Note: the PDK is modified. The flow below ran on IHP SG13G2 with a modified .lib file, in which the cells' delays, pin capacitances and power were randomly rescaled. The results are therefore not those of the original IHP SG13G2. The other PDK files (.lef, .gds, wire RC) are unchanged.

$ cat config.mk
export PLATFORM = ihp-sg13g2
export DESIGN_NAME = axi_lite_dbg_master
export DESIGN_NICKNAME = d
export VERILOG_FILES = /design/src/rtl/dbg_axi_pkg.sv /design/src/rtl/axi_lite_dbg_master.sv
export SDC_FILE = /design/constraint.sdc
export NUM_CORES = 1
export LEC_CHECK = 0
export ABC_CLOCK_PERIOD_IN_PS = 6900
export BUFFER_PORTS_ARGS = -buffer_cell sg13g2_buf_1
export CORE_UTILIZATION = 40
export CTS_CLUSTER_DIAMETER = 150
export CTS_CLUSTER_SIZE = 4
export DETAILED_ROUTE_END_ITERATION = 6
export LIB_FILES = /design/modified/sg13g2_stdcell_typ_1p20V_25C.lib
export PLACE_DENSITY = 0.78
export SLEW_MARGIN = 15
export SYNTH_ARGS = -nofsm -noshare
export SYNTH_HDL_FRONTEND = slang
export SYNTH_SLANG_ARGS = --single-unit
$ cat constraint.sdc
create_clock -name axi_clk -period 6.9 [get_ports axi_clk]
set_input_delay 0.69 -clock axi_clk [delete_from_list [all_inputs] [get_ports axi_clk]]
set_output_delay 0.69 -clock axi_clk [all_outputs]
set_load 0.005 [all_outputs]
$ cat src/rtl/dbg_axi_pkg.sv
// Shared types and constants for the AXI4-Lite debug initiator.
package dbg_axi_pkg;

    localparam int DBG_ADDR_W = 32;
    localparam int DBG_DATA_W = 32;

    localparam logic [1:0] RESP_OKAY   = 2'b00;
    localparam logic [1:0] RESP_EXOKAY = 2'b01;
    localparam logic [1:0] RESP_SLVERR = 2'b10;
    localparam logic [1:0] RESP_DECERR = 2'b11;

    typedef enum logic [2:0] {
        ST_IDLE    = 3'd0,
        ST_WR_REQ  = 3'd1,
        ST_WR_RESP = 3'd2,
        ST_RD_REQ  = 3'd3,
        ST_RD_DATA = 3'd4,
        ST_RSP     = 3'd5
    } dbg_state_e;

endpackage

$ cat src/rtl/axi_lite_dbg_master.sv
// Single-outstanding AXI4-Lite initiator: one command in, one read or write on the
// bus, one response out. A saturating watchdog abandons any stalled AXI phase.
module axi_lite_dbg_master
    import dbg_axi_pkg::*;
#(
    parameter int               TMO_W     = 16,
    parameter logic [TMO_W-1:0] TMO_LIMIT = {TMO_W{1'b1}}
) (
    input  logic                  axi_clk,
    input  logic                  axi_aresetn,
    input  logic                  cmd_valid,
    output logic                  cmd_ready,
    input  logic                  cmd_wr,
    input  logic [DBG_ADDR_W-1:0] cmd_addr,
    input  logic [DBG_DATA_W-1:0] cmd_wdata,
    output logic                  rsp_valid,
    input  logic                  rsp_ready,
    output logic [DBG_DATA_W-1:0] rsp_rdata,
    output logic [1:0]            rsp_resp,
    output logic                  rsp_timeout,
    output logic                  m_axi_awvalid,
    input  logic                  m_axi_awready,
    output logic [DBG_ADDR_W-1:0] m_axi_awaddr,
    output logic                  m_axi_wvalid,
    input  logic                  m_axi_wready,
    output logic [DBG_DATA_W-1:0] m_axi_wdata,
    output logic [3:0]            m_axi_wstrb,
    input  logic                  m_axi_bvalid,
    output logic                  m_axi_bready,
    input  logic [1:0]            m_axi_bresp,
    output logic                  m_axi_arvalid,
    input  logic                  m_axi_arready,
    output logic [DBG_ADDR_W-1:0] m_axi_araddr,
    input  logic                  m_axi_rvalid,
    output logic                  m_axi_rready,
    input  logic [DBG_DATA_W-1:0] m_axi_rdata,
    input  logic [1:0]            m_axi_rresp
);

    dbg_state_e            state_q, state_d;
    logic                  cmd_rdy_q, cmd_rdy_d;
    logic                  aw_vld_q, aw_vld_d;
    logic                  w_vld_q, w_vld_d;
    logic                  b_rdy_q, b_rdy_d;
    logic                  ar_vld_q, ar_vld_d;
    logic                  r_rdy_q, r_rdy_d;
    logic [DBG_ADDR_W-1:0] addr_q, addr_d;
    logic [DBG_DATA_W-1:0] wdata_q, wdata_d;
    logic                  rsp_vld_q, rsp_vld_d;
    logic [DBG_DATA_W-1:0] rsp_rdata_q, rsp_rdata_d;
    logic [1:0]            rsp_resp_q, rsp_resp_d;
    logic                  rsp_tmo_q, rsp_tmo_d;
    logic [TMO_W-1:0]      cnt_q, cnt_d;

    logic tmo_hit, abort, aw_hs, w_hs, counting;

    assign tmo_hit  = (cnt_q == TMO_LIMIT);
    assign aw_hs    = aw_vld_q & m_axi_awready;
    assign w_hs     = w_vld_q & m_axi_wready;
    assign counting = (state_q == ST_WR_REQ) || (state_q == ST_WR_RESP) ||
                      (state_q == ST_RD_REQ) || (state_q == ST_RD_DATA);

    always_comb begin
        state_d     = state_q;
        cmd_rdy_d   = cmd_rdy_q;
        aw_vld_d    = aw_vld_q;
        w_vld_d     = w_vld_q;
        b_rdy_d     = b_rdy_q;
        ar_vld_d    = ar_vld_q;
        r_rdy_d     = r_rdy_q;
        addr_d      = addr_q;
        wdata_d     = wdata_q;
        rsp_vld_d   = rsp_vld_q;
        rsp_rdata_d = rsp_rdata_q;
        rsp_resp_d  = rsp_resp_q;
        rsp_tmo_d   = rsp_tmo_q;
        abort       = 1'b0;

        unique case (state_q)
            ST_IDLE: begin
                cmd_rdy_d = 1'b1;
                if (cmd_valid && cmd_rdy_q) begin
                    cmd_rdy_d = 1'b0;
                    addr_d    = cmd_addr;
                    wdata_d   = cmd_wdata;
                    if (cmd_wr) begin
                        state_d  = ST_WR_REQ;
                        aw_vld_d = 1'b1;
                        w_vld_d  = 1'b1;
                    end else begin
                        state_d  = ST_RD_REQ;
                        ar_vld_d = 1'b1;
                    end
                end
            end
            ST_WR_REQ: begin
                // AW and W retire independently; any handshake this cycle defers expiry
                aw_vld_d = aw_vld_q & ~m_axi_awready;
                w_vld_d  = w_vld_q & ~m_axi_wready;
                if (!aw_vld_d && !w_vld_d) begin
                    state_d = ST_WR_RESP;
                    b_rdy_d = 1'b1;
                end else if (tmo_hit && !aw_hs && !w_hs) begin
                    abort = 1'b1;
                end
            end
            ST_WR_RESP: begin
                if (b_rdy_q && m_axi_bvalid) begin
                    state_d     = ST_RSP;
                    b_rdy_d     = 1'b0;
                    rsp_vld_d   = 1'b1;
                    rsp_rdata_d = '0;
                    rsp_resp_d  = m_axi_bresp;
                    rsp_tmo_d   = 1'b0;
                end else if (tmo_hit) begin
                    abort = 1'b1;
                end
            end
            ST_RD_REQ: begin
                if (ar_vld_q && m_axi_arready) begin
                    state_d  = ST_RD_DATA;
                    ar_vld_d = 1'b0;
                    r_rdy_d  = 1'b1;
                end else if (tmo_hit) begin
                    abort = 1'b1;
                end
            end
            ST_RD_DATA: begin
                if (r_rdy_q && m_axi_rvalid) begin
                    state_d     = ST_RSP;
                    r_rdy_d     = 1'b0;
                    rsp_vld_d   = 1'b1;
                    rsp_rdata_d = m_axi_rdata;
                    rsp_resp_d  = m_axi_rresp;
                    rsp_tmo_d   = 1'b0;
                end else if (tmo_hit) begin
                    abort = 1'b1;
                end
            end
            ST_RSP: begin
                if (rsp_ready) begin
                    state_d   = ST_IDLE;
                    rsp_vld_d = 1'b0;
                    cmd_rdy_d = 1'b1;
                end
            end
            default: state_d = ST_IDLE;
        endcase

        // Abandoned access: every channel goes quiet so late beats are never taken
        if (abort) begin
            state_d     = ST_RSP;
            aw_vld_d    = 1'b0;
            w_vld_d     = 1'b0;
            b_rdy_d     = 1'b0;
            ar_vld_d    = 1'b0;
            r_rdy_d     = 1'b0;
            rsp_vld_d   = 1'b1;
            rsp_rdata_d = '0;
            rsp_resp_d  = RESP_SLVERR;
            rsp_tmo_d   = 1'b1;
        end

        if (state_d != state_q)
            cnt_d = '0;
        else if (counting && !tmo_hit)
            cnt_d = cnt_q + 1'b1;
        else
            cnt_d = cnt_q;
    end

    always_ff @(posedge axi_clk or negedge axi_aresetn) begin
        if (!axi_aresetn) begin
            state_q     <= ST_IDLE;
            cmd_rdy_q   <= 1'b0;
            aw_vld_q    <= 1'b0;
            w_vld_q     <= 1'b0;
            b_rdy_q     <= 1'b0;
            ar_vld_q    <= 1'b0;
            r_rdy_q     <= 1'b0;
            addr_q      <= '0;
            wdata_q     <= '0;
            rsp_vld_q   <= 1'b0;
            rsp_rdata_q <= '0;
            rsp_resp_q  <= RESP_OKAY;
            rsp_tmo_q   <= 1'b0;
            cnt_q       <= '0;
        end else begin
            state_q     <= state_d;
            cmd_rdy_q   <= cmd_rdy_d;
            aw_vld_q    <= aw_vld_d;
            w_vld_q     <= w_vld_d;
            b_rdy_q     <= b_rdy_d;
            ar_vld_q    <= ar_vld_d;
            r_rdy_q     <= r_rdy_d;
            addr_q      <= addr_d;
            wdata_q     <= wdata_d;
            rsp_vld_q   <= rsp_vld_d;
            rsp_rdata_q <= rsp_rdata_d;
            rsp_resp_q  <= rsp_resp_d;
            rsp_tmo_q   <= rsp_tmo_d;
            cnt_q       <= cnt_d;
        end
    end

    assign cmd_ready     = cmd_rdy_q;
    assign rsp_valid     = rsp_vld_q;
    assign rsp_rdata     = rsp_rdata_q;
    assign rsp_resp      = rsp_resp_q;
    assign rsp_timeout   = rsp_tmo_q;
    assign m_axi_awvalid = aw_vld_q;
    assign m_axi_awaddr  = addr_q;
    assign m_axi_wvalid  = w_vld_q;
    assign m_axi_wdata   = wdata_q;
    assign m_axi_wstrb   = 4'hF;
    assign m_axi_bready  = b_rdy_q;
    assign m_axi_arvalid = ar_vld_q;
    assign m_axi_araddr  = addr_q;
    assign m_axi_rready  = r_rdy_q;

endmodule

$ cat ihp-sg13g2_excerpts/config.mk
# Excerpt of ihp-sg13g2/config.mk
# The design's config.mk overrides what is set with ?=.
export DONT_USE_CELLS += \
sg13g2_lgcp_1 \
sg13g2_sighold \
sg13g2_slgcp_1 \
sg13g2_dfrbp_2
export MIN_ROUTING_LAYER    ?= Metal2
export MAX_ROUTING_LAYER    ?= Metal5
$ cat ihp-sg13g2_excerpts/tech.lef
# Excerpt of ihp-sg13g2/lef/sg13g2_tech.lef
LAYER Metal2
  TYPE ROUTING ;
  DIRECTION VERTICAL ;
  PITCH 0.48 ;
  WIDTH 0.20 ;
END Metal2
LAYER Metal3
  TYPE ROUTING ;
  DIRECTION HORIZONTAL ;
  PITCH 0.42 ;
  WIDTH 0.20 ;
END Metal3
LAYER Metal4
  TYPE ROUTING ;
  DIRECTION VERTICAL ;
  PITCH 0.48 ;
  WIDTH 0.20 ;
END Metal4
LAYER Metal5
  TYPE ROUTING ;
  DIRECTION HORIZONTAL ;
  PITCH 0.42 ;
  WIDTH 0.20 ;
END Metal5
# Excerpt of ihp-sg13g2/lef/sg13g2_stdcell.lef
SITE CoreSite
  CLASS CORE ;
  SIZE 0.48 BY 3.78 ;
END CoreSite
$ cat ihp-sg13g2_excerpts/setRC.tcl
# Excerpt of ihp-sg13g2/setRC.tcl
# Resistance in kohm and capacitance in pF, per um of wire. Final timing uses extracted values instead.
set_layer_rc -layer Metal2 -resistance 2.53519E-03 -capacitance 1.69121E-04
set_layer_rc -layer Metal3 -resistance 1.54329E-03 -capacitance 1.82832E-04
set_layer_rc -layer Metal4 -resistance 6.31424E-04 -capacitance 1.66454E-04
set_layer_rc -layer Metal5 -resistance 6.84051E-04 -capacitance 8.57431E-05
set_wire_rc -signal -resistance 2.07259E-03 -capacitance 1.73072E-04
set_wire_rc -clock -resistance 2.48603E-03 -capacitance 1.44812E-04
$ cat ihp-sg13g2_excerpts/modified/cells.lib
/* modified .lib: these are not the original PDK's values */
/* Excerpt of the modified library that the flow read. It holds, for a selection of cell families,
   the type with the most total area after synthesis of run 1. It also covers part of the worst
   setup path after synthesis of run 1. Delay tables are given for some arcs of that path, cut to
   the rows and columns near its slews and loads. Of an arc's conditions, only those that set its
   delay on the path are kept. Further tables are examples, with their first few index points only.
   Everything else is left out. */
/* /design/modified/sg13g2_stdcell_typ_1p20V_25C.lib (modified) */
library (sg13g2_stdcell_typ_1p20V_25C) {
  delay_model : table_lookup;
  capacitive_load_unit (1,pf);
  leakage_power_unit : "1pW";
  time_unit : "1ns";
  voltage_unit : "1V";
  nom_voltage : 1.2;
  power_lut_template (POWER_7x7ds1) {
    variable_1 : input_transition_time;
    variable_2 : total_output_net_capacitance;
  }
  lu_table_template (TIMING_DELAY_7x7ds1) {
    variable_1 : input_net_transition;
    variable_2 : total_output_net_capacitance;
  }
  power_lut_template (passive_POWER_7x1ds1) {
    variable_1 : input_transition_time;
  }
  cell (sg13g2_a21o_1) {
    area : 12.7008;
    cell_leakage_power : 117.139;
    pin (X) {
      direction : "output";
      function : "((A1*A2)+B1)";
      internal_power () {
        related_pin : "B1";
        rise_power (POWER_7x7ds1) {
          index_1 ("0.0186, 0.0966");
          index_2 ("0.001, 0.0234");
          values ( \
            "0.00485155, 0.00517458", \
            "0.00457517, 0.00484933" \
          );
        }
      }
    }
    pin (A1) {
      direction : "input";
      capacitance : 0.00317957;
    }
    pin (A2) {
      direction : "input";
      capacitance : 0.00328459;
    }
    pin (B1) {
      direction : "input";
      capacitance : 0.00307901;
    }
  }
  cell (sg13g2_a221oi_1) {
    area : 14.5152;
    pin (Y) {
      direction : "output";
      function : "!((A1*A2)+(B1*B2)+C1)";
      timing () {
        related_pin : "C1";
        timing_sense : negative_unate;
        timing_type : combinational;
        when : "(!A1 * !A2 * B1 * !B2)";
        cell_rise (TIMING_DELAY_7x7ds1) {
          index_1 ("0.0186, 0.0966, 0.174");
          index_2 ("0.001, 0.0234");
          values ( \
            "0.0736108, 0.275741", \
            "0.107972, 0.314818", \
            "0.132243, 0.353619" \
          );
        }
      }
    }
    pin (A1) {
      direction : "input";
      capacitance : 0.00347086;
    }
    pin (A2) {
      direction : "input";
      capacitance : 0.00351289;
    }
    pin (B1) {
      direction : "input";
      capacitance : 0.0034217;
    }
    pin (B2) {
      direction : "input";
      capacitance : 0.00353409;
    }
    pin (C1) {
      direction : "input";
      capacitance : 0.0033414;
    }
  }
  cell (sg13g2_and2_1) {
    area : 9.072;
    cell_leakage_power : 99.0792;
    pin (X) {
      direction : "output";
      function : "(A*B)";
    }
    pin (A) {
      direction : "input";
      capacitance : 0.0020849;
    }
    pin (B) {
      direction : "input";
      capacitance : 0.00207962;
    }
  }
  cell (sg13g2_and3_1) {
    area : 12.7008;
    pin (X) {
      direction : "output";
      function : "(A*B*C)";
      timing () {
        related_pin : "C";
        timing_sense : positive_unate;
        timing_type : combinational;
        cell_fall (TIMING_DELAY_7x7ds1) {
          index_1 ("0.0186, 0.0966, 0.174");
          index_2 ("0.001, 0.0234, 0.039");
          values ( \
            "0.0905535, 0.167428, 0.213749", \
            "0.140953, 0.21877, 0.26527", \
            "0.17511, 0.254727, 0.301334" \
          );
        }
      }
    }
    pin (A) {
      direction : "input";
      capacitance : 0.00207929;
    }
    pin (B) {
      direction : "input";
      capacitance : 0.00206182;
    }
    pin (C) {
      direction : "input";
      capacitance : 0.00206843;
    }
  }
  cell (sg13g2_buf_1) {
    area : 7.2576;
    cell_leakage_power : 125.761;
    pin (X) {
      direction : "output";
      function : "A";
    }
    pin (A) {
      direction : "input";
      capacitance : 0.00217285;
    }
  }
  cell (sg13g2_buf_8) {
    area : 23.5872;
    pin (X) {
      direction : "output";
      function : "A";
      timing () {
        related_pin : "A";
        timing_sense : positive_unate;
        timing_type : combinational;
        cell_fall (TIMING_DELAY_7x7ds1) {
          index_1 ("0.174, 0.3294");
          index_2 ("0.001, 0.1872");
          values ( \
            "0.192403, 0.298535", \
            "0.247438, 0.361098" \
          );
        }
      }
    }
    pin (A) {
      direction : "input";
      capacitance : 0.00822315;
    }
  }
  cell (sg13g2_dfrbpq_1) {
    area : 48.9888;
    cell_leakage_power : 612.619;
    pin (Q) {
      direction : "output";
      function : "IQ";
      timing () {
        related_pin : "CLK";
        timing_sense : non_unate;
        timing_type : rising_edge;
        cell_rise (TIMING_DELAY_7x7ds1) {
          index_1 ("0.0186, 0.0966");
          index_2 ("0.001, 0.0234");
          values ( \
            "0.234468, 0.332334", \
            "0.290824, 0.389553" \
          );
        }
      }
    }
    pin (CLK) {
      direction : "input";
      capacitance : 0.00296356;
      internal_power () {
        rise_power (passive_POWER_7x1ds1) {
          index_1 ("0.0186, 0.0966, 0.174");
          values ( \
            "0.00950025, 0.00916803, 0.00919073" \
          );
        }
      }
    }
    pin (D) {
      direction : "input";
      capacitance : 0.00151899;
    }
    pin (RESET_B) {
      direction : "input";
      capacitance : 0.00544273;
    }
    ff (IQ,IQN) {
      clear : "RESET_B'";
      clocked_on : "CLK";
      next_state : "D";
    }
  }
  cell (sg13g2_inv_1) {
    area : 5.4432;
    cell_leakage_power : 83.7943;
    pin (Y) {
      direction : "output";
      function : "!(A)";
      timing () {
        related_pin : "A";
        timing_sense : negative_unate;
        timing_type : combinational;
        cell_rise (TIMING_DELAY_7x7ds1) {
          index_1 ("0.0186, 0.0966");
          index_2 ("0.001, 0.0234, 0.039");
          values ( \
            "0.024472, 0.101027, 0.152483", \
            "0.0474017, 0.151581, 0.205087" \
          );
        }
      }
    }
    pin (A) {
      direction : "input";
      capacitance : 0.00341227;
    }
  }
  cell (sg13g2_mux2_1) {
    area : 18.144;
    cell_leakage_power : 219.242;
    pin (X) {
      direction : "output";
      function : "(!S*A0)+(S*A1)";
      timing () {
        related_pin : "A0";
        timing_sense : positive_unate;
        timing_type : combinational;
        cell_rise (TIMING_DELAY_7x7ds1) {
          index_1 ("0.0186, 0.0966, 0.174");
          index_2 ("0.001, 0.0234");
          values ( \
            "0.119754, 0.2268", \
            "0.173586, 0.281136", \
            "0.210218, 0.319122" \
          );
        }
      }
      internal_power () {
        related_pin : "S";
        rise_power (POWER_7x7ds1) {
          index_1 ("0.0186, 0.0966, 0.174");
          index_2 ("0.001, 0.0234, 0.039");
          values ( \
            "0.011346, 0.0118217, 0.0118561", \
            "0.0112318, 0.0116834, 0.0117564", \
            "0.0111928, 0.0115559, 0.0116329" \
          );
        }
      }
    }
    pin (A0) {
      direction : "input";
      capacitance : 0.00308641;
    }
    pin (A1) {
      direction : "input";
      capacitance : 0.00320192;
    }
    pin (S) {
      direction : "input";
      capacitance : 0.00560584;
    }
  }
  cell (sg13g2_nand2_1) {
    area : 7.2576;
    cell_leakage_power : 85.3079;
    pin (Y) {
      direction : "output";
      function : "!(A*B)";
      timing () {
        related_pin : "B";
        timing_sense : negative_unate;
        timing_type : combinational;
        cell_fall (TIMING_DELAY_7x7ds1) {
          index_1 ("0.0186, 0.0966");
          index_2 ("0.001, 0.0234");
          values ( \
            "0.0375152, 0.137147", \
            "0.063873, 0.176614" \
          );
        }
      }
    }
    pin (A) {
      direction : "input";
      capacitance : 0.00253962;
    }
    pin (B) {
      direction : "input";
      capacitance : 0.00262075;
    }
  }
  cell (sg13g2_nor3_2) {
    area : 16.3296;
    cell_leakage_power : 174.567;
    pin (Y) {
      direction : "output";
      function : "!(A+B+C)";
      timing () {
        related_pin : "A";
        timing_sense : negative_unate;
        timing_type : combinational;
        cell_rise (TIMING_DELAY_7x7ds1) {
          index_1 ("0.0186, 0.0966");
          index_2 ("0.001, 0.0468");
          values ( \
            "0.137546, 0.540791", \
            "0.186934, 0.594686" \
          );
        }
      }
    }
    pin (A) {
      direction : "input";
      capacitance : 0.00455016;
    }
    pin (B) {
      direction : "input";
      capacitance : 0.00454392;
    }
    pin (C) {
      direction : "input";
      capacitance : 0.00440176;
    }
  }
  cell (sg13g2_o21ai_1) {
    area : 9.072;
    cell_leakage_power : 113.976;
    pin (Y) {
      direction : "output";
      function : "!((A1+A2)*B1)";
      timing () {
        related_pin : "A1";
        timing_sense : negative_unate;
        timing_type : combinational;
        cell_rise (TIMING_DELAY_7x7ds1) {
          index_1 ("0.0186, 0.0966");
          index_2 ("0.001, 0.0234");
          values ( \
            "0.120983, 0.404765", \
            "0.17258, 0.463418" \
          );
        }
      }
    }
    pin (A1) {
      direction : "input";
      capacitance : 0.00397843;
    }
    pin (A2) {
      direction : "input";
      capacitance : 0.00394191;
    }
    pin (B1) {
      direction : "input";
      capacitance : 0.00378736;
    }
  }
  cell (sg13g2_or4_2) {
    area : 16.3296;
    cell_leakage_power : 205.803;
    pin (X) {
      direction : "output";
      function : "(A+B+C+D)";
      timing () {
        related_pin : "A";
        timing_sense : positive_unate;
        timing_type : combinational;
        cell_fall (TIMING_DELAY_7x7ds1) {
          index_1 ("0.0186, 0.0966");
          index_2 ("0.001, 0.0468, 0.078");
          values ( \
            "0.247923, 0.360626, 0.408682", \
            "0.275934, 0.388434, 0.437452" \
          );
        }
      }
    }
    pin (A) {
      direction : "input";
      capacitance : 0.00269632;
    }
    pin (B) {
      direction : "input";
      capacitance : 0.00261989;
    }
    pin (C) {
      direction : "input";
      capacitance : 0.00258668;
    }
    pin (D) {
      direction : "input";
      capacitance : 0.00249696;
    }
  }
  cell (sg13g2_tiehi) {
    area : 7.2576;
    cell_leakage_power : 58.6468;
    pin (L_HI) {
      direction : "output";
      function : "1";
    }
  }
  cell (sg13g2_xnor2_1) {
    area : 14.5152;
    pin (Y) {
      direction : "output";
      function : "!(A^B)";
      timing () {
        related_pin : "B";
        timing_sense : positive_unate;
        timing_type : combinational;
        when : "A";
        cell_fall (TIMING_DELAY_7x7ds1) {
          index_1 ("0.0186, 0.0966");
          index_2 ("0.001, 0.0234, 0.039");
          values ( \
            "0.123017, 0.279055, 0.387849", \
            "0.177768, 0.337932, 0.447102" \
          );
        }
      }
    }
    pin (A) {
      direction : "input";
      capacitance : 0.00500339;
    }
    pin (B) {
      direction : "input";
      capacitance : 0.0045286;
    }
  }
  cell (sg13g2_xor2_1) {
    area : 14.5152;
    cell_leakage_power : 186.665;
    pin (X) {
      direction : "output";
      function : "(A^B)";
    }
    pin (A) {
      direction : "input";
      capacitance : 0.00511329;
    }
    pin (B) {
      direction : "input";
      capacitance : 0.00457069;
    }
  }
}
# results with the modified .lib
Word level (Yosys, flattened, before mapping)
Cells that the tools add are included.

storage, ports and cells
  memories = 0
  memory bits (read-only) = 0
  bits in latches = 0
  bits of input ports = 110
  output and inout bits = 142
  RAM bits = 0
  register bits after elaboration = 125
  logic and storage cells = 125

operators by class
  div/mod/pow operators = 0
  equality and inequality tests = 16
  bitwise operators = 6
  shifts and indexed selects = 0
  multipliers = 0
  reductions and logical operators = 33
  $lt $le $gt $ge = 0
  add/sub/neg operators = 1
  multiplexer cells = 55

operators by type and width
  kind                                                             number
  32-bit two-way mux                                               3
  32-bit one-hot mux with 2 select lines                           1
  16-bit two-way mux                                               2
  1-bit two-way mux                                                27
  3-bit two-way mux                                                7
  3-bit one-hot mux with 6 select lines                            1
  16-bit by 1-bit adder with 16-bit output, second input constant  1
  16-bit == test, second input constant                            1
  3-bit nonzero test                                               5
  1-bit one-hot mux with 2 select lines                            7
  3-bit by 2-bit != test with 1-bit output, second input constant  4
  3-bit != test, second input constant                             4
  3-bit AND reduction                                              4
  1-bit logical AND                                                8
  2-bit two-way mux                                                4
  4-bit AND reduction                                              2
  3-bit by 2-bit == test with 1-bit output, second input constant  2
  3-bit == test, second input constant                             2
  1-bit zero test                                                  5
  1-bit bitwise AND                                                4
  1-bit one-hot mux with 4 select lines                            1
  2-bit one-hot mux with 2 select lines                            1
  2-bit AND reduction                                              2
  2-bit nonzero test                                               2
  8 further kinds                                                  11

Depth between registers and ports, before layout
Gate-level depths: netlist of run 1.

  depth in word-level cells = 10
  gate-level depth with buffers = 11
  gate-level depth less buffers = 7

Worst setup path after synthesis of run 1
No wires, ideal clock.

  path kind = in2reg
  from = in m_axi_bvalid
  to = reg cnt_q[9]
  path buffers = 1
  arrival = 2.160 ns
  stages = 8
  data required time = 6.670 ns
  setup time = 0.230 ns
  path slack = 4.509 ns
  cell sequence = nand2_1 -> and3_1 -> a221oi_1 -> a21oi_2 -> or4_2 -> xnor2_1 -> buf_8 -> nor3_2

between the ends
  word-level cells in the longest chain between the ends = 6
  elaborated cells on any way between the ends = 9
  classes of those cells = 1 x eq/ne; 6 x mux; 2 x reduce/logical

ends and longest elaborated chain
  item                                                                                                   line                        RTL
  start: declaration                                                                                     axi_lite_dbg_master.sv:28   input logic m_axi_bvalid,
  1-bit logical AND (*)                                                                                  axi_lite_dbg_master.sv:108  if (b_rdy_q && m_axi_bvalid) begin
  3-bit two-way mux / 1-bit two-way mux (equally long branches)                                          axi_lite_dbg_master.sv:108
  3-bit one-hot mux with 6 select lines / 1-bit one-hot mux with 4 select lines (equally long branches)  axi_lite_dbg_master.sv:79   unique case (state_q)
  3-bit two-way mux (*)                                                                                  axi_lite_dbg_master.sv:151  if (abort) begin
  net state_d[0]                                                                                         axi_lite_dbg_master.sv:40   dbg_state_e state_q, state_d;
  3-bit != test (*)                                                                                      axi_lite_dbg_master.sv:164  if (state_d != state_q)
  16-bit two-way mux / 2-bit nonzero test (equally long branches)                                        n/a
  end signal: assignment                                                                                 axi_lite_dbg_master.sv:202  cnt_q <= cnt_d;
  end: declaration                                                                                       axi_lite_dbg_master.sv:53   logic [TMO_W-1:0] cnt_q, cnt_d;

The timed path passes the listed nets; every way through them passes the cells marked *.
A chain may end at the register's enable or synchronous reset.

Worst setup path after layout of run 1
  from = reg state_q[2]
  to = reg cnt_q[0]

between the ends
  elaborated cells on any way between the ends = 22
  classes of those cells = 6 x eq/ne; 10 x mux; 6 x reduce/logical

RTL lines
  item                                                                                                   line                        RTL
  start: declaration                                                                                     axi_lite_dbg_master.sv:40
  start signal: assignment                                                                               axi_lite_dbg_master.sv:189  state_q <= state_d;
  3-bit == test (tied with other cells)                                                                  axi_lite_dbg_master.sv:79
  3-bit one-hot mux with 6 select lines / 1-bit one-hot mux with 4 select lines (equally long branches)  axi_lite_dbg_master.sv:79
  3-bit two-way mux (*)                                                                                  axi_lite_dbg_master.sv:151
  net state_d[0]                                                                                         axi_lite_dbg_master.sv:40
  3-bit != test (*)                                                                                      axi_lite_dbg_master.sv:164
  16-bit two-way mux / 2-bit nonzero test (equally long branches)                                        n/a

Marks and branches as above.

The excerpt's cells in the synthesized netlist of run 1
cells by type
  cell type         number  area of all instances (um^2)
  dfrbpq_1          125     6123.6
  mux2_1            66      1197.5
  a21o_1            33      419.1
  and2_1            39      353.8
  buf_1             47      341.1
  nor3_2            11      179.6
  nand2_1           23      166.9
  o21ai_1           11      99.8
  buf_8             4       94.3
  inv_1             10      54.4
  xor2_1            3       43.5
  and3_1            3       38.1
  xnor2_1           2       29.0
  or4_2             1       16.3
  a221oi_1          1       14.5
  tiehi             1       7.3
  other types (19)  97      950.6
  total             477     10129.7

Cell delays on the worst setup path before layout of run 1
No wires, ideal clock.

start of the path
  path kind = in2reg
  arrival at the input port = 0.6900 ns

arc by arc
  cell type  arc      transitions   slew at the input (ns)  fanout  output load (pF)  cell delay (ns)  arrival at the output (ns)
  nand2_1    B to Y   rise to fall  0.0000                  1       0.0020            0.0356           0.7256
  and3_1     C to X   fall to fall  0.0462                  3       0.0098            0.1388           0.8644
  a221oi_1   C1 to Y  fall to rise  0.0558                  1       0.0072            0.1468           1.0112
  a21oi_2    A2 to Y  rise to fall  0.1945                  2       0.0108            0.1410           1.1522
  or4_2      A to X   fall to fall  0.0852                  2       0.0060            0.2842           1.4364
  xnor2_1    B to Y   fall to fall  0.0614                  7       0.0224            0.3047           1.7410
  buf_8      A to X   fall to fall  0.2560                  10      0.0460            0.2481           1.9891
  nor3_2     A to Y   fall to rise  0.0647                  1       0.0015            0.1712           2.1604

end of the path
  arrival = 2.1604 ns
  data required time = 6.6696 ns
  path slack = 4.5092 ns

# results with the modified .lib
==> run metrics, run 1 <==
number of failing hold endpoints at the final stage=0; Placement Rows=roughly 40; number of cells in the finished layout apart from fillers=approximately 760; endpoint class of the critical path=register; unrepaired setup endpoints after global routing=false; worst min-delay path category=primary input to register; sequential area share after synthesis=between 60% and 70%; first-pass detailed-route iteration total=4; worst hold-check slack=0.387 ns; Hold Buf Count CTS=0; Distinct cells, synth=35; Max Buffers Root-to-Sink=3; Die H=about 190 um; maximum level of the CTS H-tree=5; pins over their fanout limit=1; violated checks=max-fanout violations; Metal2 Wirelength=about 12 mm; Sinks on Clock Net=approximately 130; status=finished, violations left; crit path launch type=register; power per cell area=around 160 nW/um^2; most frequent CP cell=sg13g2_buf_1; number of slew-limit violations in the final report=0; most common library cell in the layout ignoring fill and taps=sg13g2_buf_1; Core ar.=between 20000 and 25000 um^2; delay of the slowest critical-path stage=~0.4 ns; crit path kind=register to register; finished layout cell area=~13000 um^2; multiplexer share of the synthesized area=a little under an eighth; Metal3 wire len=around 10 mm; highest fanout seen on the critical path=8; total detailed-routing wirelength=around 22 mm; GR Overflow Total=0; setup TNS after final layout=0 ns; cell area reported after detailed placement=about 12000 um^2; CTS buffer count=49; clock root buffer master=sg13g2_buf_8; RePlAce Congestion=0.552; clk_skew=0.00824 ns; final critical delay including setup and external delays=approximately 3.5 ns; startpoint of the tightest hold check path=cmd_addr[20]; die span in x=a little under 200 um; post-CTS setup buffer count=0; synthesized-area fraction occupied by ao, oa, aoi and oai cells=under 10%; max-cap violation count=0; Starting Density=between 40% and 50%; via count=4266; combinational family with the most area after synthesis=simple AND/OR/NAND/NOR gates; fraction of synthesized cell area in xor and xnor cells=less than 1%; worst relative slew slack=approximately 70%; number of design-rule violations left by the first detailed-router iteration=156; source of the critical timing path=state_q[2]; ANT nets after route=0; slowest CP cell=sg13g2_buf_1; final net count=about 870; cts repair resizes=0; number of antenna repair diodes=0; insertion delay of the later-clocked pin in the worst-skew pair=around 0.6 ns; pin count of the biggest net entering global routing=17; top library cells by usage in the layout, fill and taps aside=sg13g2_buf_1 (295), sg13g2_dfrbpq_1 (125), sg13g2_mux2_1 (66); cells along the critical path=buf_1 > nand2b_1 > nor2_2 > a221oi_1 > a21oi_2 > buf_1 > or4_2 > xnor2_1 > buf_1 > buf_1 > nor3_1; mapped cell area=between 10000 and 15000 um^2; detailed-route vias per instance=5.58; wire length of the first global-routing pass=around 32 mm; data arrival time of the critical path=3.92 ns; P&R area growth vs syn=30.7%; warning count from the yosys run=1; I/O pins=252; TritonCTS clock tree=built; detail-routed net length per standard cell=between 20 and 30 um; Least-Margin Pin Slew=~0.74 ns; Data required, critical path=around 7.3 ns; final cycle utilization of the critical path=~51%; Post-Syn Area per Cell=approximately 21 um^2; number of setup violations in the final report=0; Peak VDD IR=approximately 0.0016 V; tap cell instance count=0; FF-to-FF Start=state_q[2]; count of fill cells added during filler insertion=roughly 1300; share of layout cells above drive strength 1=about 8.6%; Total Routing Usage GR=roughly 7.6%; Metal4 Wirelength=between 400 and 500 um; I/O Buffers=about 250; overall die area=around 38000 um^2; Max Fclk=282 MHz; vias in the first global route=between 4000 and 5000; Worst-path clk slew=0.04 ns; Post-route DRC=0; number of synthesized register bits=125; initial antenna violation count=0; number of cells in the design after placement=approximately 710; simple-gate share of the synthesized area=13.1%; Leakage=a little over 800 nW; dpl hpwl=approximately 18 mm; Synth Instances=between 400 and 500
==> state kept, by name, indices dropped and copies added, names as in the netlist <==
signal	count
cmd_ready	1
cnt_q	16
m_axi_araddr	32
m_axi_arvalid	1
m_axi_awvalid	1
m_axi_bready	1
m_axi_rready	1
m_axi_wdata	32
m_axi_wvalid	1
rsp_rdata	32
rsp_resp	2
rsp_timeout	1
rsp_valid	1
state_q	3
==> layout make-up <==
class | instances | area (um^2) | share of cell area (%)
tie | 4 | 29.0 | 0.219
clock buffer | 49 | 1500 | 11.4
inverter | 10 | 54.4 | 0.411
multi-input combinational | 278 | 3370 | 25.5
clock inverter | 3 | 16.3 | 0.123
sequential | 125 | 6120 | 46.2
timing repair buffer | 295 | 2140 | 16.2
==> cell usage after synthesis (all sizes together) <==
cell	instances	area share, %
a21o	33	4.1
a21oi	22	2.0
a221oi	1	0.14
a22oi	3	0.32
and2	39	3.5
and3	3	0.38
and4	1	0.14
buf	63	5.6
dfrbpq	125	60
inv	10	0.54
mux2	66	12
nand2	23	1.6
nand2b	9	0.81
nand3	9	0.81
nand3b	3	0.38
nand4	4	0.43
nor2	13	1.0
nor2b	5	0.52
nor3	19	2.5
nor4	5	0.54
o21ai	11	0.99
or2	1	0.090
or3	1	0.13
or4	2	0.30
tiehi	1	0.072
xnor2	2	0.29
xor2	3	0.43
==> worst max-delay path, delay by kind of cell, from the launching register on <==
kind                      cells  cell delay, ns
buffers and inverters         4            1.28
and+or+nand+nor               4            0.99
AOI/OAI and AO/OA             2            0.40
DFF                           1            0.33
xor gates and xnor gates      1            0.32
==> report_power, final <==
group          internal [mW]  switching [mW]
sequential             0.836               0
combinational         0.0151          0.0159
clock                  0.934           0.267
total                   1.79           0.283
==> path summary, 6_finish.rpt <==
kind                                     to  slack [ns]  cells past startpoint
min in group asynchronous      rsp_rdata[6]        0.76                      2
max reg2reg                        cnt_q[0]        3.36                     11
min                        m_axi_araddr[20]        0.39                      2
max                                cnt_q[0]        3.36                     11
max in group asynchronous  m_axi_araddr[27]        4.41                      6
min reg2reg                     rsp_resp[1]        0.43                      2
==> stage by stage <==
step / utilization [%] / setup slack (ns) / power, mW
floorplan: - / 4.51 / 0.848
global placement: 47.7 / 3.45 / 0.877
detailed placement: 47.7 / 3.35 / 0.877
CTS: 53.9 / 3.38 / 2.08
global route: 53.9 / 3.02 / 2.12
finish: 53.9 / 3.36 / 2.07
==> kinds of logic after synthesis <==
family / after synthesis
xor gates and xnor gates: 5
buffers and inverters: 73
AOI/OAI and AO/OA: 70
and+or+nand+nor: 137
other: 1
DFF: 125
muxes: 66
==> per-layer routing <==
| layer | part of all wire [%] | track usage (%) |
|---|---|---|
| Metal2 | 53 | 18.4 |
| Metal3 | 45 | 12.4 |
| Metal4 | 1.9 | 0.248 |
| Metal5 | 0 | 0 |
Note: power is estimated with default switching activity, not from simulation.
==> run 2: changes to the inputs <==
ABC_CLOCK_PERIOD_IN_PS = 3100   (was 6900)
PLACE_DENSITY = 0.81   (was 0.78)
clock period = 3.1 ns   (was 6.9 ns; I/O delays follow)
# results with the modified .lib
==> run 2 against run 1 <==
The run still ends with max-fanout violations unresolved. First-iteration DRC count grew 90%. Largest cell class unchanged. Global-route usage grew 0.62 points. Register-to-register slack lost 3.1 ns. Core utilization grew 4.1 points. Sequential share of layout area shrank 3.2 points. Wire length grew 12%. Flip-flop and latch count is the same.
==> run metrics, run 2 (same netlist as run 1, synthesis figures left out) <==
Metal3 wire len=9.98 mm (about the same); TritonCTS clock tree=built (unchanged); final net count=937 (was 873); I/O pins=252 (unchanged); via count=4694 (was 4266); worst min-delay path category=primary input to register (unchanged); clock root buffer master=sg13g2_buf_8 (unchanged); GR Overflow Total=0 (unchanged); crit path kind=register to register (unchanged); highest fanout seen on the critical path=8 (unchanged); cell area reported after detailed placement=11800 um^2 (was 11700 um^2); Metal4 Wirelength=720 um (was 428 um); finished layout cell area=14200 um^2 (was 13200 um^2); ANT nets after route=0 (unchanged); crit path launch type=register (unchanged); Core ar.=24500 um^2 (unchanged); number of cells in the finished layout apart from fillers=828 (was 764); first-pass detailed-route iteration total=4 (unchanged); status=finished, violations left (unchanged); maximum level of the CTS H-tree=5 (unchanged); setup ws final=0.277 ns (was 3.36 ns); data arrival time of the critical path=3.11 ns (was 3.92 ns); unrepaired setup endpoints after global routing=false (unchanged); Data required, critical path=3.39 ns (was 7.28 ns); die span in x=194 um (unchanged); Starting Density=41.3% (unchanged); Placement Rows=41 (unchanged); number of antenna repair diodes=0 (unchanged); Metal2 Wirelength=13.9 mm (was 11.6 mm); Worst-path clk slew=0.04 ns (about the same); I/O Buffers=247 (unchanged); Least-Margin Pin Slew=0.622 ns (was 0.738 ns); top library cells by usage in the layout, fill and taps aside=sg13g2_buf_1 (293), sg13g2_dfrbpq_1 (125), sg13g2_mux2_1 (66) (was sg13g2_buf_1 (295), sg13g2_dfrbpq_1 (125), sg13g2_mux2_1 (66)); number of setup violations in the final report=0 (unchanged); Sinks on Clock Net=125 (unchanged); number of cells in the design after placement=719 (was 712); violated checks=max-fanout violations (unchanged); tap cell instance count=0 (unchanged); most common library cell in the layout ignoring fill and taps=sg13g2_buf_1 (unchanged); insertion delay of the later-clocked pin in the worst-skew pair=0.60 ns (about the same); worst relative slew slack=75.2% (was 70.6%); number of slew-limit violations in the final report=0 (unchanged); overall die area=37700 um^2 (unchanged); endpoint class of the critical path=register (unchanged); clk_skew=0.00836 ns (was 0.00824 ns); CTS buffer count=49 (unchanged); wire length of the first global-routing pass=34.9 mm (was 32.1 mm); Max Buffers Root-to-Sink=3 (unchanged); final critical delay including setup and external delays=2.82 ns (was 3.54 ns); setup TNS after final layout=0 ns (unchanged); Max Fclk=354 MHz (was 282 MHz); Die H=194 um (unchanged); power per cell area=329 nW/um^2 (was 156 nW/um^2); max-cap violation count=0 (unchanged); P&R area growth vs syn=40.5% (was 30.7%); RePlAce Congestion=0.549 (was 0.552); Reg2Reg Setup Slack=0.28 ns (was 3.36 ns); detail-routed net length per standard cell=29.7 um (was 28.8 um); Post-route DRC=0 (unchanged); initial antenna violation count=0 (unchanged); detailed-route vias per instance=5.67 (was 5.58); pin count of the biggest net entering global routing=17 (unchanged); final cycle utilization of the critical path=91.1% (was 51.3%); Leakage=797 nW (was 818 nW); total detailed-routing wirelength=24.6 mm (was 22.0 mm); share of layout cells above drive strength 1=9.54% (was 8.64%); Total Routing Usage GR=8.23% (was 7.61%); number of design-rule violations left by the first detailed-router iteration=296 (was 156); vias in the first global route=4857 (was 4606); Peak VDD IR=0.00276 V (was 0.00159 V); dpl hpwl=18.0 mm (was 17.8 mm); minimum setup slack after placement=0.133 ns (was 3.35 ns); pins over their fanout limit=1 (unchanged); number of failing hold endpoints at the final stage=0 (unchanged)
==> run 2: path summary, 6_finish.rpt <==
kind	startpoint	endpoint	cells after the start
worst min register to register	rsp_resp[1]	rsp_resp[1]	2
worst min-delay path	m_axi_rdata[20]	rsp_rdata[20]	3
worst max-delay path	state_q[0]	cnt_q[6]	9
min in group asynchronous	axi_aresetn	cnt_q[12]	1
worst max register to register	state_q[0]	cnt_q[6]	9
max in group asynchronous	axi_aresetn	m_axi_araddr[25]	4
==> run 2: where the power goes <==
group / switching, mW / internal [mW] / total [mW]
Sequential: 0 / 1.86 / 1.86
Combinational: 0.0440 / 0.0843 / 0.128
Clock: 0.619 / 2.08 / 2.70
Total: 0.663 / 4.02 / 4.69
==> run 2: routing by layer <==
metal,GRT usage [%],part of all wire (%),vias to the layer above
Metal5,0,0,-
Metal4,0.378,2.9,0
Metal3,12.0,41,96
Metal2,21.5,56,2202
Metal1,-,-,2396
==> run 2: critical path: stages (launching register included) <==
cell	delay (ns)
sg13g2_dfrbpq_1	0.37
sg13g2_nor2b_2	0.32
sg13g2_nor2b_2	0.38
sg13g2_nand3_1	0.17
sg13g2_a21oi_2	0.18
sg13g2_or4_2	0.18
sg13g2_xnor2_1	0.14
sg13g2_buf_2	0.20
sg13g2_buf_1	0.20
sg13g2_nor4_1	0.38
==> run 2: metrics by stage <==
stage	hold WS (ns)	total power [mW]	util, %
6_report	0.0203	4.69	58.0
4_1_cts	0.0000442	4.68	56.5
5_1_grt	0.000923	4.80	58.0
3_5_place_dp	0.425	1.96	48.1
2_1_floorplan	0.395	1.89	-
3_3_place_gp	0.418	1.95	48.1
==> run 2: layout make-up <==
cell class | instances | area (um^2)
fillers | 1185 | 10300
clock inverters | 3 | 16.3
repair buffers | 359 | 3130
flip-flops and latches | 125 | 6120
multi-input cells | 278 | 3380
tie cells | 4 | 29.0
inverters | 10 | 54.4
clock buffers | 49 | 1500
==> run 2: timing repair <==
action,CTS,global route
hold endpoints to repair,34,20
endpoints found under the setup margin,0,7
hold buffers,34,20
setup buffers,0,3
gates resized for setup,0,1
==> run 3: changes to the inputs <==
SETUP_SLACK_MARGIN = 0.4   (was not set)
# results with the modified .lib
==> run 3 against run 2 <==
The flow still finishes with violations (max-fanout violations). Count of clock-buffer cells in the layout unchanged. Critical path depth did not move. Global-route usage barely moved. Critical path type unchanged. Critical endpoint is now cnt_q[9]. Largest cell class unchanged. Highest routed layer is now Metal5.
==> run metrics, run 3 (same netlist as run 1, synthesis figures left out) <==
I/O pins=252 (unchanged); category of cells accounting for the largest share of critical-path delay=simple AND/OR/NAND/NOR gates (unchanged); total detailed-routing wirelength=24.5 mm (was 24.6 mm); number of setup violations in the final report=0 (unchanged); ANT nets after route=0 (unchanged); Metal4 Wirelength=603 um (was 720 um); P&R area growth vs syn=41.0% (was 40.5%); number of failing hold endpoints at the final stage=0 (unchanged); Least-Margin Pin Slew=0.637 ns (was 0.622 ns); Peak VDD IR=0.00595 V (was 0.00276 V); final critical delay including setup and external delays=2.54 ns (was 2.82 ns); initial antenna violation count=0 (unchanged); Total Routing Usage GR=8.27% (was 8.23%); status=finished, violations left (unchanged); cells along the critical path=nor2b_2 > and2_1 > a221oi_1 > a21oi_2 > or4_2 > xnor2_1 > buf_2 > buf_2 > nor3_2 (was nor2b_2 > nor2b_2 > nand3_1 > a21oi_2 > or4_2 > xnor2_1 > buf_2 > buf_1 > nor4_1); Metal3 wire len=10.0 mm (was 9.98 mm); Data required, critical path=3.45 ns (was 3.39 ns); top library cells by usage in the layout, fill and taps aside=sg13g2_buf_1 (296), sg13g2_dfrbpq_1 (122), sg13g2_mux2_1 (66) (was sg13g2_buf_1 (293), sg13g2_dfrbpq_1 (125), sg13g2_mux2_1 (66)); Placement Rows=41 (unchanged); worst relative slew slack=74.6% (was 75.2%); Post-route DRC=0 (unchanged); final net count=941 (was 937); Final Util=58.2% (was 58.0%); Core ar.=24500 um^2 (unchanged); max-cap violation count=0 (unchanged); CTS buffer count=49 (unchanged); via count=4651 (was 4694); number of slew-limit violations in the final report=0 (unchanged); worst min-delay path category=primary input to register (unchanged); setup TNS after final layout=0 ns (unchanged); detailed-route vias per instance=5.59 (was 5.67); number of design-rule violations left by the first detailed-router iteration=253 (was 296); final cycle utilization of the critical path=81.8% (was 91.1%); insertion delay of the later-clocked pin in the worst-skew pair=0.60 ns (about the same); most common library cell in the layout ignoring fill and taps=sg13g2_buf_1 (unchanged); slowest CP cell=sg13g2_dfrbpq_2 (was sg13g2_nor2b_2); data arrival time of the critical path=2.89 ns (was 3.11 ns); Final Total Pwr=4.68 mW (was 4.69 mW); share of layout cells above drive strength 1=10.6% (was 9.54%); RePlAce Congestion=0.549 (unchanged); overall die area=37700 um^2 (unchanged); count of fill cells added during filler insertion=1178 (was 1185); TritonCTS clock tree=built (unchanged); pins over their fanout limit=1 (unchanged); endpoint class of the critical path=register (unchanged); Die H=194 um (unchanged); pin count of the biggest net entering global routing=17 (unchanged); detail-routed net length per standard cell=29.5 um (was 29.7 um); GR Overflow Total=0 (unchanged); maximum level of the CTS H-tree=5 (unchanged); delay of the slowest critical-path stage=0.32 ns (was 0.38 ns); highest fanout seen on the critical path=8 (unchanged); wire length of the first global-routing pass=35.1 mm (was 34.9 mm); Max Fclk=394 MHz (was 354 MHz); unrepaired setup endpoints after global routing=true (was false); Worst-path clk slew=0.04 ns (about the same); number of antenna repair diodes=0 (unchanged); dpl hpwl=18.0 mm (unchanged); Worst Path Buf+Inv=2 (unchanged); Sinks on Clock Net=125 (unchanged); worst hold-check slack=0.0200 ns (was 0.0203 ns); clk_skew=0.0107 ns (was 0.00836 ns); I/O Buffers=247 (unchanged); first-pass detailed-route iteration total=4 (unchanged); Starting Density=41.3% (unchanged); tap cell instance count=0 (unchanged); crit path launch type=register (unchanged); power per cell area=328 nW/um^2 (was 329 nW/um^2); crit path kind=register to register (unchanged); most frequent CP cell=sg13g2_buf_2 (was sg13g2_nor2b_2); clock root buffer master=sg13g2_buf_8 (unchanged); Max Buffers Root-to-Sink=3 (unchanged); Metal2 Wirelength=13.9 mm (about the same); violated checks=max-fanout violations (unchanged); vias in the first global route=4885 (was 4857); Leakage=795 nW (was 797 nW); die span in x=194 um (unchanged)
[run 3: layer usage]
metal | up-vias | track usage (%) | share of wire (%)
Metal4 | 4 | 0.402 | 2.5
Metal2 | 2166 | 21.6 | 57
Metal1 | 2406 | - | -
Metal5 | - | 0 | 0.086
Metal3 | 75 | 12.1 | 41
[run 3: worst paths after layout]
check                                      from                to  slack [ns]  depth (start not counted)
worst max-delay path                 state_q[0]          cnt_q[9]        0.56                          9
worst min-delay path            m_axi_rdata[20]     rsp_rdata[20]        0.02                          3
worst max register to register       state_q[0]          cnt_q[9]        0.56                          9
worst min register to register      rsp_resp[1]       rsp_resp[1]        0.44                          2
max in group asynchronous           axi_aresetn  m_axi_araddr[25]        1.81                          4
min in group asynchronous           axi_aresetn         cnt_q[12]        0.24                          1
[run 3: final cells by class]
class	instances	area [um^2]	area share (%)
clock inverters	3	16.3	0.114
tie cells	4	29.0	0.203
flip-flops and latches	125	6130	42.9
inverters	10	54.4	0.381
clock buffers	49	1500	10.5
multi-input cells	278	3410	23.8
repair buffers	363	3150	22.0
[run 3: worst min-delay path, stage by stage]
cell and delay [ns]:
sg13g2_buf_1 0.08, sg13g2_and2_1 0.09, sg13g2_a21o_1 0.09
[run 3: per-stage QoR]
stage	std cells	instance area (um^2)	setup WS, ns
6_report	832	14300	0.563
5_1_grt	832	14300	0.297
4_1_cts	809	13900	0.407
3_5_place_dp	719	11800	0.133
3_3_place_gp	719	11800	0.345
2_1_floorplan	480	10200	0.830
[run 3: repair_timing]
action / 4_1_cts / 5_1_grt
hold endpoints to repair: 34 / 18
hold buffers: 34 / 18
setup buffers: 4 / 5
gates resized for setup: 2 / 8
endpoints found under the setup margin: 15 / 37
pin swaps: 1 / 6
[run 3: power by group]
group / internal (mW) / switching, mW / total (mW)
combinational: 0.0825 / 0.0432 / 0.126
clock: 2.08 / 0.617 / 2.70
sequential: 1.86 / 0 / 1.86
total: 4.02 / 0.660 / 4.68
